`src/rtl/tg_pwrseq_if.sv`:
```
// Pixel-stream bundle between the timing generator (master) and the LCD output stage (slave).
// Carries sync/DE/RGB towards the stage and the registered panel-side signals back.
interface tg_pwrseq_if #(
  parameter int unsigned P_IN_BIT  = 8,
  parameter int unsigned P_OUT_BIT = 6
);
  logic                 vs_in;
  logic                 hs_in;
  logic                 de_in;
  logic [P_IN_BIT-1:0]  rdata_in;
  logic [P_IN_BIT-1:0]  gdata_in;
  logic [P_IN_BIT-1:0]  bdata_in;
  logic                 vs_out;
  logic                 hs_out;
  logic                 de_out;
  logic [P_OUT_BIT-1:0] rdata_out;
  logic [P_OUT_BIT-1:0] gdata_out;
  logic [P_OUT_BIT-1:0] bdata_out;

  modport master (
    output vs_in, hs_in, de_in, rdata_in, gdata_in, bdata_in,
    input  vs_out, hs_out, de_out, rdata_out, gdata_out, bdata_out
  );

  modport slave (
    input  vs_in, hs_in, de_in, rdata_in, gdata_in, bdata_in,
    output vs_out, hs_out, de_out, rdata_out, gdata_out, bdata_out
  );
endinterface

```
`src/rtl/tg_pwrseq.sv`:
```
// LCD output stage: registered sync/DE/RGB, colour-depth reduction, panel power sequencing, REV.
// Optional frame-rate-control dithering is enabled by defining TG_FRC_DITHER_EN.
module tg_pwrseq #(
  parameter int unsigned P_IN_BIT    = 8,
  parameter int unsigned P_OUT_BIT   = 6,
  parameter int unsigned P_WAIT_CNT  = 6250,
  parameter int unsigned P_CNT_BIT   = 13,
  parameter int unsigned P_BLANK_FRM = 2,
  parameter int unsigned P_VS_INV    = 1,
  parameter int unsigned P_HS_INV    = 1
) (
  input  logic            clk,
  input  logic            xrst,
  input  logic            pwr_req,
  input  logic            rev_en,
  tg_pwrseq_if.slave      vid,
  output logic            xstby,
  output logic            rev,
  output logic            ready
);

  typedef enum logic [2:0] {
    ST_OFF,
    ST_WAIT,
    ST_BLANK,
    ST_RUN,
    ST_DOWN
  } st_t;

  st_t                  state;
  logic [P_CNT_BIT-1:0] cnt;
  logic [3:0]           frm;
  logic                 vs_d;
  logic                 fs;
  logic                 last_frm;
  logic                 run_nx;
  logic [P_OUT_BIT-1:0] r_conv, g_conv, b_conv;

  assign fs       = vid.vs_in & ~vs_d;
  assign last_frm = ((frm + 4'd1) == 4'(P_BLANK_FRM));

  // Gating follows the state being entered so the registered outputs change on the same edge as the state.
  always_comb begin
    run_nx = 1'b0;
    case (state)
      ST_BLANK: run_nx = pwr_req & fs & last_frm;
      ST_RUN:   run_nx = pwr_req;
      default:  run_nx = 1'b0;
    endcase
  end

  always_ff @(posedge clk or negedge xrst) begin
    if (!xrst) begin
      state <= ST_OFF;
      cnt   <= '0;
      frm   <= '0;
      xstby <= 1'b1;
    end else begin
      case (state)
        ST_OFF: begin
          if (pwr_req) begin
            state <= ST_WAIT;
            cnt   <= '0;
          end
        end
        ST_WAIT: begin
          if (!pwr_req) begin
            state <= ST_OFF;
          end else if (cnt == P_CNT_BIT'(P_WAIT_CNT - 1)) begin
            xstby <= 1'b0;
            state <= ST_BLANK;
            frm   <= '0;
          end else if (cnt != '1) begin
            cnt <= cnt + 1'b1;
          end
        end
        ST_BLANK: begin
          if (!pwr_req) begin
            state <= ST_DOWN;
            frm   <= '0;
          end else if (fs) begin
            if (last_frm) state <= ST_RUN;
            else          frm   <= frm + 4'd1;
          end
        end
        ST_RUN: begin
          if (!pwr_req) begin
            state <= ST_DOWN;
            frm   <= '0;
          end
        end
        ST_DOWN: begin
          if (fs) begin
            if (last_frm) begin
              xstby <= 1'b1;
              state <= ST_OFF;
            end else begin
              frm <= frm + 4'd1;
            end
          end
        end
        default: state <= ST_OFF;
      endcase
    end
  end

`ifdef TG_FRC_DITHER_EN
  logic [1:0] frc_frm;
  logic       line_par;
  logic       pix_par;
  logic       de_d;
  logic [1:0] thr;

  assign thr = frc_frm + {line_par, pix_par};

  function automatic logic [P_OUT_BIT-1:0] frc(input logic [P_IN_BIT-1:0] d, input logic [1:0] t);
    logic [P_OUT_BIT-1:0] m;
    m = d[P_IN_BIT-1 -: P_OUT_BIT];
    if ((d[1:0] > t) && (m != '1)) m = m + P_OUT_BIT'(1);
    return m;
  endfunction

  assign r_conv = frc(vid.rdata_in, thr);
  assign g_conv = frc(vid.gdata_in, thr);
  assign b_conv = frc(vid.bdata_in, thr);

  always_ff @(posedge clk or negedge xrst) begin
    if (!xrst) begin
      frc_frm  <= '0;
      line_par <= 1'b0;
      pix_par  <= 1'b0;
      de_d     <= 1'b0;
    end else begin
      de_d <= vid.de_in;
      if (fs) frc_frm <= frc_frm + 2'd1;
      if (fs)                           line_par <= 1'b0;
      else if (de_d && !vid.de_in)      line_par <= ~line_par;
      pix_par <= vid.de_in ? ~pix_par : 1'b0;
    end
  end
`else
  assign r_conv = vid.rdata_in[P_IN_BIT-1 -: P_OUT_BIT];
  assign g_conv = vid.gdata_in[P_IN_BIT-1 -: P_OUT_BIT];
  assign b_conv = vid.bdata_in[P_IN_BIT-1 -: P_OUT_BIT];
`endif

  always_ff @(posedge clk or negedge xrst) begin
    if (!xrst) begin
      vs_d          <= 1'b0;
      vid.vs_out    <= 1'(P_VS_INV);
      vid.hs_out    <= 1'(P_HS_INV);
      vid.de_out    <= 1'b0;
      vid.rdata_out <= '0;
      vid.gdata_out <= '0;
      vid.bdata_out <= '0;
      ready         <= 1'b0;
      rev           <= 1'b0;
    end else begin
      vs_d          <= vid.vs_in;
      vid.vs_out    <= vid.vs_in ^ 1'(P_VS_INV);
      vid.hs_out    <= vid.hs_in ^ 1'(P_HS_INV);
      vid.de_out    <= vid.de_in & run_nx;
      vid.rdata_out <= run_nx ? r_conv : '0;
      vid.gdata_out <= run_nx ? g_conv : '0;
      vid.bdata_out <= run_nx ? b_conv : '0;
      ready         <= run_nx;
      if (!rev_en || xstby) rev <= 1'b0;
      else if (fs)          rev <= ~rev;
    end
  end

endmodule

```
`src/flat_wrapper.sv`:
```
// flat-port wrapper written by rule: the top's interface ports become plain ports
module tg_pwrseq_flat 
#(
  parameter int unsigned P_IN_BIT    = 8,
  parameter int unsigned P_OUT_BIT   = 6,
  parameter int unsigned P_WAIT_CNT  = 6250,
  parameter int unsigned P_CNT_BIT   = 13,
  parameter int unsigned P_BLANK_FRM = 2,
  parameter int unsigned P_VS_INV    = 1,
  parameter int unsigned P_HS_INV    = 1
)
  (clk, xrst, pwr_req, rev_en, xstby, rev, ready, vid_vs_in, vid_hs_in, vid_de_in, vid_rdata_in, vid_gdata_in, vid_bdata_in, vid_vs_out, vid_hs_out, vid_de_out, vid_rdata_out, vid_gdata_out, vid_bdata_out);
  tg_pwrseq_if #(.P_IN_BIT(P_IN_BIT), .P_OUT_BIT(P_OUT_BIT)) vid_i ();
  input  logic clk;
  input  logic xrst;
  input  logic pwr_req;
  input  logic rev_en;
  output logic xstby;
  output logic rev;
  output logic ready;
  input wire logic [$bits(vid_i.vs_in)-1:0] vid_vs_in;
  input wire logic [$bits(vid_i.hs_in)-1:0] vid_hs_in;
  input wire logic [$bits(vid_i.de_in)-1:0] vid_de_in;
  input wire logic [$bits(vid_i.rdata_in)-1:0] vid_rdata_in;
  input wire logic [$bits(vid_i.gdata_in)-1:0] vid_gdata_in;
  input wire logic [$bits(vid_i.bdata_in)-1:0] vid_bdata_in;
  output wire logic [$bits(vid_i.vs_out)-1:0] vid_vs_out;
  output wire logic [$bits(vid_i.hs_out)-1:0] vid_hs_out;
  output wire logic [$bits(vid_i.de_out)-1:0] vid_de_out;
  output wire logic [$bits(vid_i.rdata_out)-1:0] vid_rdata_out;
  output wire logic [$bits(vid_i.gdata_out)-1:0] vid_gdata_out;
  output wire logic [$bits(vid_i.bdata_out)-1:0] vid_bdata_out;
  assign vid_i.vs_in = vid_vs_in;
  assign vid_i.hs_in = vid_hs_in;
  assign vid_i.de_in = vid_de_in;
  assign vid_i.rdata_in = vid_rdata_in;
  assign vid_i.gdata_in = vid_gdata_in;
  assign vid_i.bdata_in = vid_bdata_in;
  assign vid_vs_out = vid_i.vs_out;
  assign vid_hs_out = vid_i.hs_out;
  assign vid_de_out = vid_i.de_out;
  assign vid_rdata_out = vid_i.rdata_out;
  assign vid_gdata_out = vid_i.gdata_out;
  assign vid_bdata_out = vid_i.bdata_out;
  tg_pwrseq #(.P_IN_BIT(P_IN_BIT), .P_OUT_BIT(P_OUT_BIT), .P_WAIT_CNT(P_WAIT_CNT), .P_CNT_BIT(P_CNT_BIT), .P_BLANK_FRM(P_BLANK_FRM), .P_VS_INV(P_VS_INV), .P_HS_INV(P_HS_INV)) u_core (.clk(clk), .xrst(xrst), .pwr_req(pwr_req), .rev_en(rev_en), .vid(vid_i), .xstby(xstby), .rev(rev), .ready(ready));
endmodule
```
`config.mk`:
```
export PLATFORM = asap7
export DESIGN_NAME = tg_pwrseq_flat
export DESIGN_NICKNAME = d
export VERILOG_FILES = /design/src/rtl/tg_pwrseq_if.sv /design/src/rtl/tg_pwrseq.sv /design/src/flat_wrapper.sv
export SDC_FILE = /design/constraint.sdc
export NUM_CORES = 1
export LEC_CHECK = 0
export BUFFER_PORTS_ARGS = -buffer_cell BUFx4_ASAP7_75t_R
export CORE_UTILIZATION = 55
export CORNER = TC
export CTS_BUF_LIST = BUFx16f_ASAP7_75t_R
export CTS_CLUSTER_SIZE = 20
export DETAILED_ROUTE_END_ITERATION = 10
export GPL_TIMING_DRIVEN = 0
export PLACE_DENSITY = 0.81
export SYNTH_ARGS = -nofsm -noshare
export SYNTH_HDL_FRONTEND = slang
export SYNTH_SLANG_ARGS = --single-unit
```
`constraint.sdc`:
```
# times in ps, capacitances in fF
create_clock -name clk -period 360 [get_ports clk]
set_input_delay 72 -clock clk [delete_from_list [all_inputs] [get_ports clk]]
set_output_delay 72 -clock clk [all_outputs]
set_load 5 [all_outputs]
```
==> results of run 1 <==
[power by group through the flow]
stage	clock network, W	logic, W	registers [W]
2_1_floorplan	0	0.0000446	0.000122
3_3_place_gp	0	0.0000613	0.000123
3_5_place_dp	0	0.0000619	0.000123
4_1_cts	0.000162	0.0000621	0.000121
5_1_grt	0.000166	0.0000651	0.000122
6_report	0.000161	0.0000623	0.000121
[logic make-up (layout without fill, tap and decap cells)]
kind of cell           after synthesis  count (layout)
buffers and inverters               60             116
other                                1              45
AO/OA/AOI/OAI                       41              41
flip-flops                          45              45
XOR/XNOR                             1               1
AND/OR/NAND/NOR                     91              91
[worst paths after layout]
check | slack (ps) | startpoint | cells past startpoint | endpoint
max | 59 | u_core.cnt[0] | 6 | u_core.cnt[12]
min | 42 | vid_vs_in | 1 | u_core.vs_d
max reg2reg | 59 | u_core.cnt[0] | 6 | u_core.cnt[12]
min reg2reg | 64 | u_core.frm[3] | 1 | u_core.frm[3]
max in group asynchronous | 256 | xrst | 1 | u_core.xstby
min in group asynchronous | 49 | xrst | 1 | u_core.vs_d
[through the flow]
stage	util, %	cell area [µm²]	instances	total power (W)	setup slack, ps
3_3_place_gp	71.6	42.1	387	0.000184	65.2
6_report	74.8	44.0	395	0.000345	59.2
4_1_cts	74.8	44.0	395	0.000346	61.0
5_1_grt	74.8	44.0	395	0.000354	53.3
3_5_place_dp	71.6	42.1	387	0.000185	64.8
2_1_floorplan	-	35.6	283	0.000166	80.9
[flip-flops by register name, summed over array words and instances, names as in the netlist]
name,flops
u_core.vid.rdata_out,6
u_core.state,3
u_core.ready,1
u_core.rev,1
u_core.vid.hs_out,1
u_core.vid.de_out,1
u_core.vid.bdata_out,6
u_core.cnt,13
u_core.vid.vs_out,1
u_core.vid.gdata_out,6
u_core.xstby,1
u_core.frm,4
u_core.vs_d,1
[cell type report]
class	count	area share [%]
plain buffers	10	1.82
clock buffers	5	3.65
inverters	50	4.97
clock inverters	3	0.597
multi-input cells	133	30.8
repair buffers	48	11.1
flip-flops and latches	45	38.8
well taps	56	3.71
tie cells	45	4.48
[cell usage in the layout (no fill, tap or decap), types with 5 or more instances in the layout]
master | Yosys | routed
TIEHIx1 | 1 | 45
AND2x2 | 10 | 10
OR2x2 | 8 | 8
OR5x1 | 6 | 6
OR4x1 | 5 | 5
AND3x1 | 24 | 24
AO22x1 | 5 | 5
INVx1 | 50 | 50
AO22x2 | 9 | 9
AOI21x1 | 5 | 5
OR3x1 | 21 | 21
NOR2x1 | 7 | 7
BUFx4 | 0 | 48
BUFx2 | 9 | 9
DFFASRHQNx1 | 45 | 45
AO21x1 | 5 | 5
OA21x2 | 9 | 9
BUFx16f | 0 | 5
[routing by layer]
metal  wire, µm  vias up  track usage [%]
M1            -      953                -
M2          217     1343             17.9
M3          290      171             15.2
M4           64       38             2.29
M5           26        0             2.39
M6            0        0                0
M7            0        -                0
[worst max-delay path, stage by stage (launching register included)]
cell and delay (ps):
DFFASRHQNx1 80, OR2x2 36, OR5x1 55, NOR3x1 26, BUFx2 40, OR3x1 21, AO22x2 22
==> metrics.yaml, run 1 <==
outcome: "finished clean"
cts.sinks: 45
cp_max_fo: 10
n_antenna_cell: 0
synth-xor-area-share_pct: 0.477
maxCapViolCount: 0
ios: 55
skew_ps: 3.50
setup_viol: 0
crit_path_end_kind: "flop"
fill_cells: 302
grt_pass1_wl_um: 999
power.switching_w: 0.000106
pwr-share-clk_pct: 46.7
hold_buffers: 0
via_per_inst: 6.34
numCtsBuffers: 5
drc: 0
core_um2: 58.8
grt_usage_pct: 7.71
path_class: "reg -> reg"
ys.flop_type: "DFFASRHQNx1"
cp.required_ps: 381
intPower_w: 0.000239
synth_cells: 239
die_w_um: 9.82
synth_area_leaders: "DFFASRHQNx1, INVx1, AND3x1"
async_flop_share_pct: 100
gp_congestion: 0.546
p_sw_share_pct: 30.6
cts_tree: "built"
synth_compound_area_share_pct: 14.7
worst_setup_path_start_kind: "flop"
drive_above_1_share_pct: 31.0
rows: 28
ys_ff_latch: 45
p_comb_share_pct: 18.1
grt_pass1_vias: 2290
finalCritPeriodShare_pct: 83.6
clock_latency_ps: 41
via_count: 2505
synth_common_cells: "INVx1, DFFASRHQNx1, AND3x1"
slew_headroom_pct: 65.8
start_util_pct: 57.2
cts_max_path_buffers: 2
cts_root_buf: "BUFx16f"
critPathArrivalTime_ps: 322
ant_nets: 0
synth_top_area_share_pct: 50.7
seq_area_frac_synth_pct: 50.7
grt_max_degree: 46
wl_per_cell_um: 1.51
clk_pin_slew_ps: 12
first_pass_iters: 4
cts_setup_buffers: 0
nets: 369
yosys.area.top_type: "DFFASRHQNx1"
dieArea_um2: 96.5
syn_area_per_cell_um2: 0.141
max_freq_mhz: 3320
slew_violations: 0
p_per_area_nw_per_um2: 7840
multiInputGateArea_um2: 13.6
vdd_drop_max_v: 0.00387
synthMostInstantiatedCell: "INVx1"
setup_tns_ps: 0
port_buffers: 48
synth_comb_area_leader: "simple AND/OR/NAND/NOR gates"
rsz0062_at_grt: "no"
synthAdderAreaFrac_pct: 0
ctsResizeCount: 0
synth.cell_area_um2: 33.7
place_hpwl_um: 451
power_leakage_nw: 33.4
synth_warnings: 1
final-seq-area_um2: 17.1
area_growth_pct: 30.7
synthSimpleGateAreaFrac_pct: 25.1
hold_ws_ps: 41.8
period_minus_slack_ps: 301
grt-ovfl-total: 0
pwr-share-seq_pct: 35.2
tightest_slew_ps: 109
fp.dieH_um: 9.82
wl_um: 598
drtIter0Drc: 54
synth_cell_types: 26
hp-class: "in -> reg"
hold_viol: 0
cts_htree_levels: 2
Note: power is estimated with default switching activity, not from simulation.
==> run 2, diff against run 1 <==
ABC_AREA = 1   (was not set)
CORE_UTILIZATION = 51   (was 55)
PLACE_DENSITY = 0.78   (was 0.81)
clock period = 250 ps   (was 360 ps; I/O delays follow)
==> run 2 against run 1 <==
  * The run now ends with negative setup slack unresolved
  * Critical path type unchanged
  * Global-route usage is 0.067 points lower
  * Largest power group is now combinational logic
  * Die area is 19% higher
  * Design area is 18% higher
  * Clock skew is 0.56 ps higher
  * First-iteration DRC count is 5.6% lower
  * Largest cell class is now multi-input combinational cells
  * Sequential share of layout area is 6.0 points lower
==> metrics.yaml, run 2 <==
outcome: "finished with violations"
violations: "negative setup slack"
holdPathStages: 1
drtIter0Drc: 51
via_per_inst: 5.64
grt-ovfl-total: 0
final_common_cell: "BUFx4"
setup_tns_ps: -129
p_per_area_nw_per_um2: 16000
final-seq-area_um2: 17.1
power_leakage_nw: 45.2
skew_ps: 4.06
first_pass_iters: 2
slew_violations: 0
finalCritPeriodShare_pct: 106
maxCapViolCount: 0
rr_worst_depth: 9
via_count: 2629
top_register: "u_core.cnt"
seq_area_frac_synth_pct: 44.3
wl_um: 664
cts_root_buf: "BUFx16f"
drt-m2-wl_um: 223
syn_area_per_cell_um2: 0.141
cp.required_ps: 272
synth.cell_area_um2: 38.6
setup_viol: 16
ios: 55
largest_reg_flops: 13
ys.flop_type: "DFFASRHQNx1"
max_freq_mhz: 3770
startpoint: "u_core.cnt[7]"
synth_top_area_share_pct: 44.3
cts_htree_levels: 2
numCtsBuffers: 5
wl_per_cell_um: 1.42
n_antenna_cell: 0
synth_cells: 274
m4WireLength_um: 45
gp_congestion: 0.509
drc: 0
drive_above_1_share_pct: 39.6
grt_pass1_vias: 2583
dp_slack_ps: -59.6
clock_latency_ps: 42
fp.dieH_um: 10.7
hold_viol: 0
period_minus_slack_ps: 265
vdd_drop_max_v: 0.00622
hold_ws_ps: 21.4
fill_cells: 379
core_um2: 72.3
hp-class: "in -> reg"
rows: 31
rsz0062_at_grt: "yes"
layout_common_cells: "BUFx4, INVx1, DFFASRHQNx1, TIEHIx1, NAND2x1"
r2r_end: "u_core.cnt[10]"
r2r_start: "u_core.cnt[7]"
area_growth_pct: 35.1
synth_common_cells: "INVx1, DFFASRHQNx1, NAND2x1"
worst_setup_path_start_kind: "flop"
ys_ff_latch: 45
wl_m3_um: 349
grt_pass1_wl_um: 1110
worstSetupEndpoint: "u_core.cnt[10]"
synth_area_leaders: "DFFASRHQNx1, NAND2x2, NAND2x1"
cts_max_path_buffers: 2
cts.sinks: 45
grt_usage_pct: 7.64
ant_nets: 0
synth_cell_types: 29
synth_warnings: 1
nets: 434
yosys.area.top_type: "DFFASRHQNx1"
place_hpwl_um: 474
die_w_um: 10.7
tightest_slew_ps: 113
crit_path_end_kind: "flop"
port_buffers: 48
grt_max_degree: 46
slew_headroom_pct: 64.7
critPathArrivalTime_ps: 287
cts_tree: "built"
synthMostInstantiatedCell: "INVx1"
start_util_pct: 53.3
path_class: "reg -> reg"
dieArea_um2: 114
cp_max_fo: 5
clk_pin_slew_ps: 12
worst_slack_ps: -15.1
multiInputGateArea_um2: 18.1
r2r_slack_ps: -15
async_flop_share_pct: 100
## run 2: changes by cell type after synthesis, sizes merged, moves of 6 or more
| cell | change |
|---|---|
| OR5 | -6 |
| AO22 | -14 |
| OR3 | -16 |
| NOR2 | +6 |
| OA21 | -7 |
| AND3 | -13 |
| OR2 | -8 |
| AND2 | +18 |
| NAND2 | +50 |
| OAI21 | +17 |
## run 2: layout make-up
type	instances	area share [%]
timing repair buffer	78	14.7
inverter	53	4.82
buffer	8	2.24
tap	62	3.47
sequential	45	32.8
multi-input combinational	167	34.8
clock inverter	3	0.420
clock buffer	5	3.08
tie	45	3.78
## run 2: timing repair
action / 4_1_cts / 5_1_grt
pin swaps: 9 / 10
endpoints found under the hold margin: 0 / 0
setup buffers: 22 / 7
cloned: 1 / 0
gates resized for setup: 14 / 4
setup endpoints to repair: 39 / 39
hold buffers: 0 / 0
## run 2: critical path: stages (launching register included)
cell	delay (ps)
DFFASRHQNx1	68
AND2x2	29
NAND2x1	13
NOR2x1	19
NAND2x2	19
OAI21x1	14
AOI21x1	24
BUFx12	34
NAND2x2	11
NAND2x2	11
## run 2: metrics by stage
stage	cells	area (µm²)	total power [W]	utilization (%)
after floorplan	318	40.5	0.000482	-
after global placement	428	47.2	0.000544	65.3
after detailed placement	428	47.2	0.000547	65.3
after CTS	459	51.4	0.000818	71.1
after global routing	466	52.1	0.000861	72.0
final	466	52.1	0.000833	72.0
## run 2: per-layer routing
layer,vias to the layer above,track usage [%],share of wire [%]
M5,0,3.19,6.8
M6,0,0,0
M1,1049,-,-
M7,-,0,0
M3,115,16.6,53
M4,39,2.49,6.8
M2,1426,14.9,34
## run 2: cells by family after synthesis
kind of cell	after synthesis	synth area share [%]
DFF	45	44.3
buffers and inverters	61	8.93
xor gates and xnor gates	2	0.832
and+or+nand+nor	118	31.7
AOI/OAI and AO/OA	47	14.1
other	1	0.113
## run 2: power breakdown
group          total, W  internal [W]  switching [W]
logic          0.000396      0.000177       0.000219
clock network  0.000229      0.000143      0.0000866
registers      0.000207      0.000189      0.0000182
total          0.000833      0.000509       0.000323
## run 2: worst min path at each step
stage / start / end / slack [ps]
final: vid_vs_in / u_core.vs_d / 21
after global routing: vid_vs_in / u_core.vs_d / 20
after CTS: vid_vs_in / u_core.vs_d / 21
after detailed placement: u_core.xstby / u_core.xstby / 62
after global placement: u_core.xstby / u_core.xstby / 61
after floorplan: xrst / u_core.vid.hs_out / 23
==> run 3, diff against run 2 <==
BUFFER_PORTS_ARGS = not set   (was -buffer_cell BUFx4_ASAP7_75t_R)
CORE_UTILIZATION = 55   (was 51)
CTS_CLUSTER_SIZE = not set   (was 20)
DONT_BUFFER_PORTS = 1   (was not set)
PLACE_DENSITY = 0.76   (was 0.78)
==> run 3 against run 2 <==
  * The flow still finishes with violations (negative setup slack)
  * Global-route usage about the same
  * First-iteration DRC count down 3.9%
  * Sequential power about the same
  * Utilization down 0.48 points
  * Via count down 5.6%
  * Critical path type unchanged
  * Critical endpoint is now u_core.cnt[9]
  * Largest cell class unchanged
==> metrics.yaml, run 3 (synthesis gave the netlist of run 2 again) <==
outcome: "finished with violations"
violations: "negative setup slack"
grt_max_degree: 46
drtIter0Drc: 49
start_util_pct: 57.2
critPathArrivalTime_ps: 287
worst_slack_ps: -15.9
path_class: "reg -> reg"
slew_headroom_pct: 38.8
slowest_delay_ps: 68
drive_above_1_share_pct: 34.2
dp.cells: 378
path_delay_family: "simple AND/OR/NAND/NOR gates"
rows: 30
wl_per_cell_um: 1.52
finalCritPeriodShare_pct: 106
area_growth_pct: 25.0
cp_max_fo: 5
wl_um: 647
grt_usage_pct: 7.65
crit_path_end_kind: "flop"
m4WireLength_um: 53
cp.required_ps: 271
maxCapViolCount: 0
crit_buf_inv: 2
cts_htree_levels: 2
gp_congestion: 0.490
tightest_slew_ps: 196
rsz0062_at_grt: "yes"
ios: 55
grtUsagem3_pct: 16.8
max_freq_mhz: 3760
layout.cells.non_filler: 426
grt_pass1_vias: 2440
drt-m2-wl_um: 216
slew_violations: 0
path_cells: "BUFx3 > NAND2x2 > NOR3x1 > NAND2x2 > OAI21x1 > AOI21x1 > BUFx12 > NAND2x2 > NAND2x2"
n_antenna_cell: 0
power_leakage_nw: 39.2
grt_pass1_wl_um: 1070
final_common_cell: "INVx1"
hold_viol: 0
cts.sinks: 45
clock_latency_ps: 41
largest_reg_flops: 13
place_hpwl_um: 431
p_per_area_nw_per_um2: 16800
via_per_inst: 5.83
use_m2_pct: 15.5
layout_common_cells: "INVx1, DFFASRHQNx1, TIEHIx1"
numCtsBuffers: 5
setup_viol: 16
die_w_um: 10.4
fp.dieH_um: 10.4
critPathSlowestCell: "DFFASRHQNx1"
p_total_w: 0.000810
cpMostUsedCell: "NAND2x2"
via_count: 2482
vdd_drop_max_v: 0.00572
ant_nets: 0
top_register: "u_core.cnt"
drc: 0
grt-ovfl-total: 0
first_pass_iters: 2
cts_root_buf: "BUFx16f"
m4_usage_pct: 2.16
hp-class: "in -> reg"
cts_tree: "built"
worst_setup_path_start_kind: "flop"
period_minus_slack_ps: 266
wl_m3_um: 344
dieArea_um2: 108
core_um2: 67.4
dp_slack_ps: -57.3
skew_ps: 2.98
cts_max_path_buffers: 2
grt_busiest_layer: "M3"
clk_pin_slew_ps: 12
port_buffers: 0
nets: 396
final_core_util_pct: 71.5
==> run 3: cell count changes in the layout (fill, tap and decap cells not counted), sizes merged <==
cell and delta:
BUF -38
==> run 3: repair_timing <==
item,in CTS,in global routing
pin swaps,19,12
hold endpoints to repair,46,2
resized for setup,16,3
gates cloned,1,0
endpoints found under the setup margin,39,39
hold buffers,2,2
setup buffers,32,3
==> run 3: per-stage QoR <==
stage                     hold slack [ps]  setup TNS [ps]  cell area, µm²
after floorplan                      23.3            -438            40.5
after CTS                         0.00515            -126            47.7
after global routing                 10.0            -294            48.2
after detailed placement             27.8            -813            42.2
after global placement               28.6            -805            42.2
final                                12.2            -147            48.2
==> run 3: metal layers <==
layer / up-vias / part of all wire [%]
M1: 973 / -
M2: 1344 / 33
M3: 131 / 53
M4: 34 / 8.2
M5: 0 / 5.3
M6: 0 / 0
M7: - / 0
==> run 3: power breakdown <==
| part | total (W) | switching (W) | leakage [nW] | internal (W) |
|---|---|---|---|---|
| combinational | 0.000367 | 0.000213 | 29.7 | 0.000153 |
| sequential | 0.000210 | 0.0000213 | 6.71 | 0.000189 |
| clock | 0.000233 | 0.0000884 | 2.86 | 0.000144 |
==> run 3: layout make-up <==
| class | count | area, µm² |
|---|---|---|
| plain buffers | 8 | 1.17 |
| clock buffers | 5 | 1.60 |
| clock inverters | 3 | 0.262 |
| fillers | 359 | 19.2 |
| inverters | 53 | 2.48 |
| multi-input cells | 167 | 18.2 |
| flip-flops and latches | 45 | 17.1 |
| well taps | 60 | 1.75 |
| tie cells | 45 | 1.97 |
| repair buffers | 40 | 3.67 |
==> run 3: path summary, 6_finish.rpt <==
kind / from / end / slack, ps / cells after the start
min reg2reg: u_core.xstby / u_core.xstby / 62 / 1
max reg2reg: u_core.cnt[1] / u_core.cnt[9] / -16 / 9
min in group asynchronous: xrst / u_core.vid.rdata_out[4] / 48 / 1
min: vid_gdata_in[2] / u_core.vid.gdata_out[0] / 12 / 1
max in group asynchronous: xrst / u_core.vid.hs_out / 118 / 1
max: u_core.cnt[1] / u_core.cnt[9] / -16 / 9
==> run 3: worst reg2reg max path, delay by kind of cell (launching register included) <==
| kind | cells | stage delay (ps) |
|---|---|---|
| DFF | 1 | 68 |
| and+or+nand+nor | 5 | 75 |
| AOI/OAI and AO/OA | 2 | 39 |
| buffers and inverters | 2 | 65 |
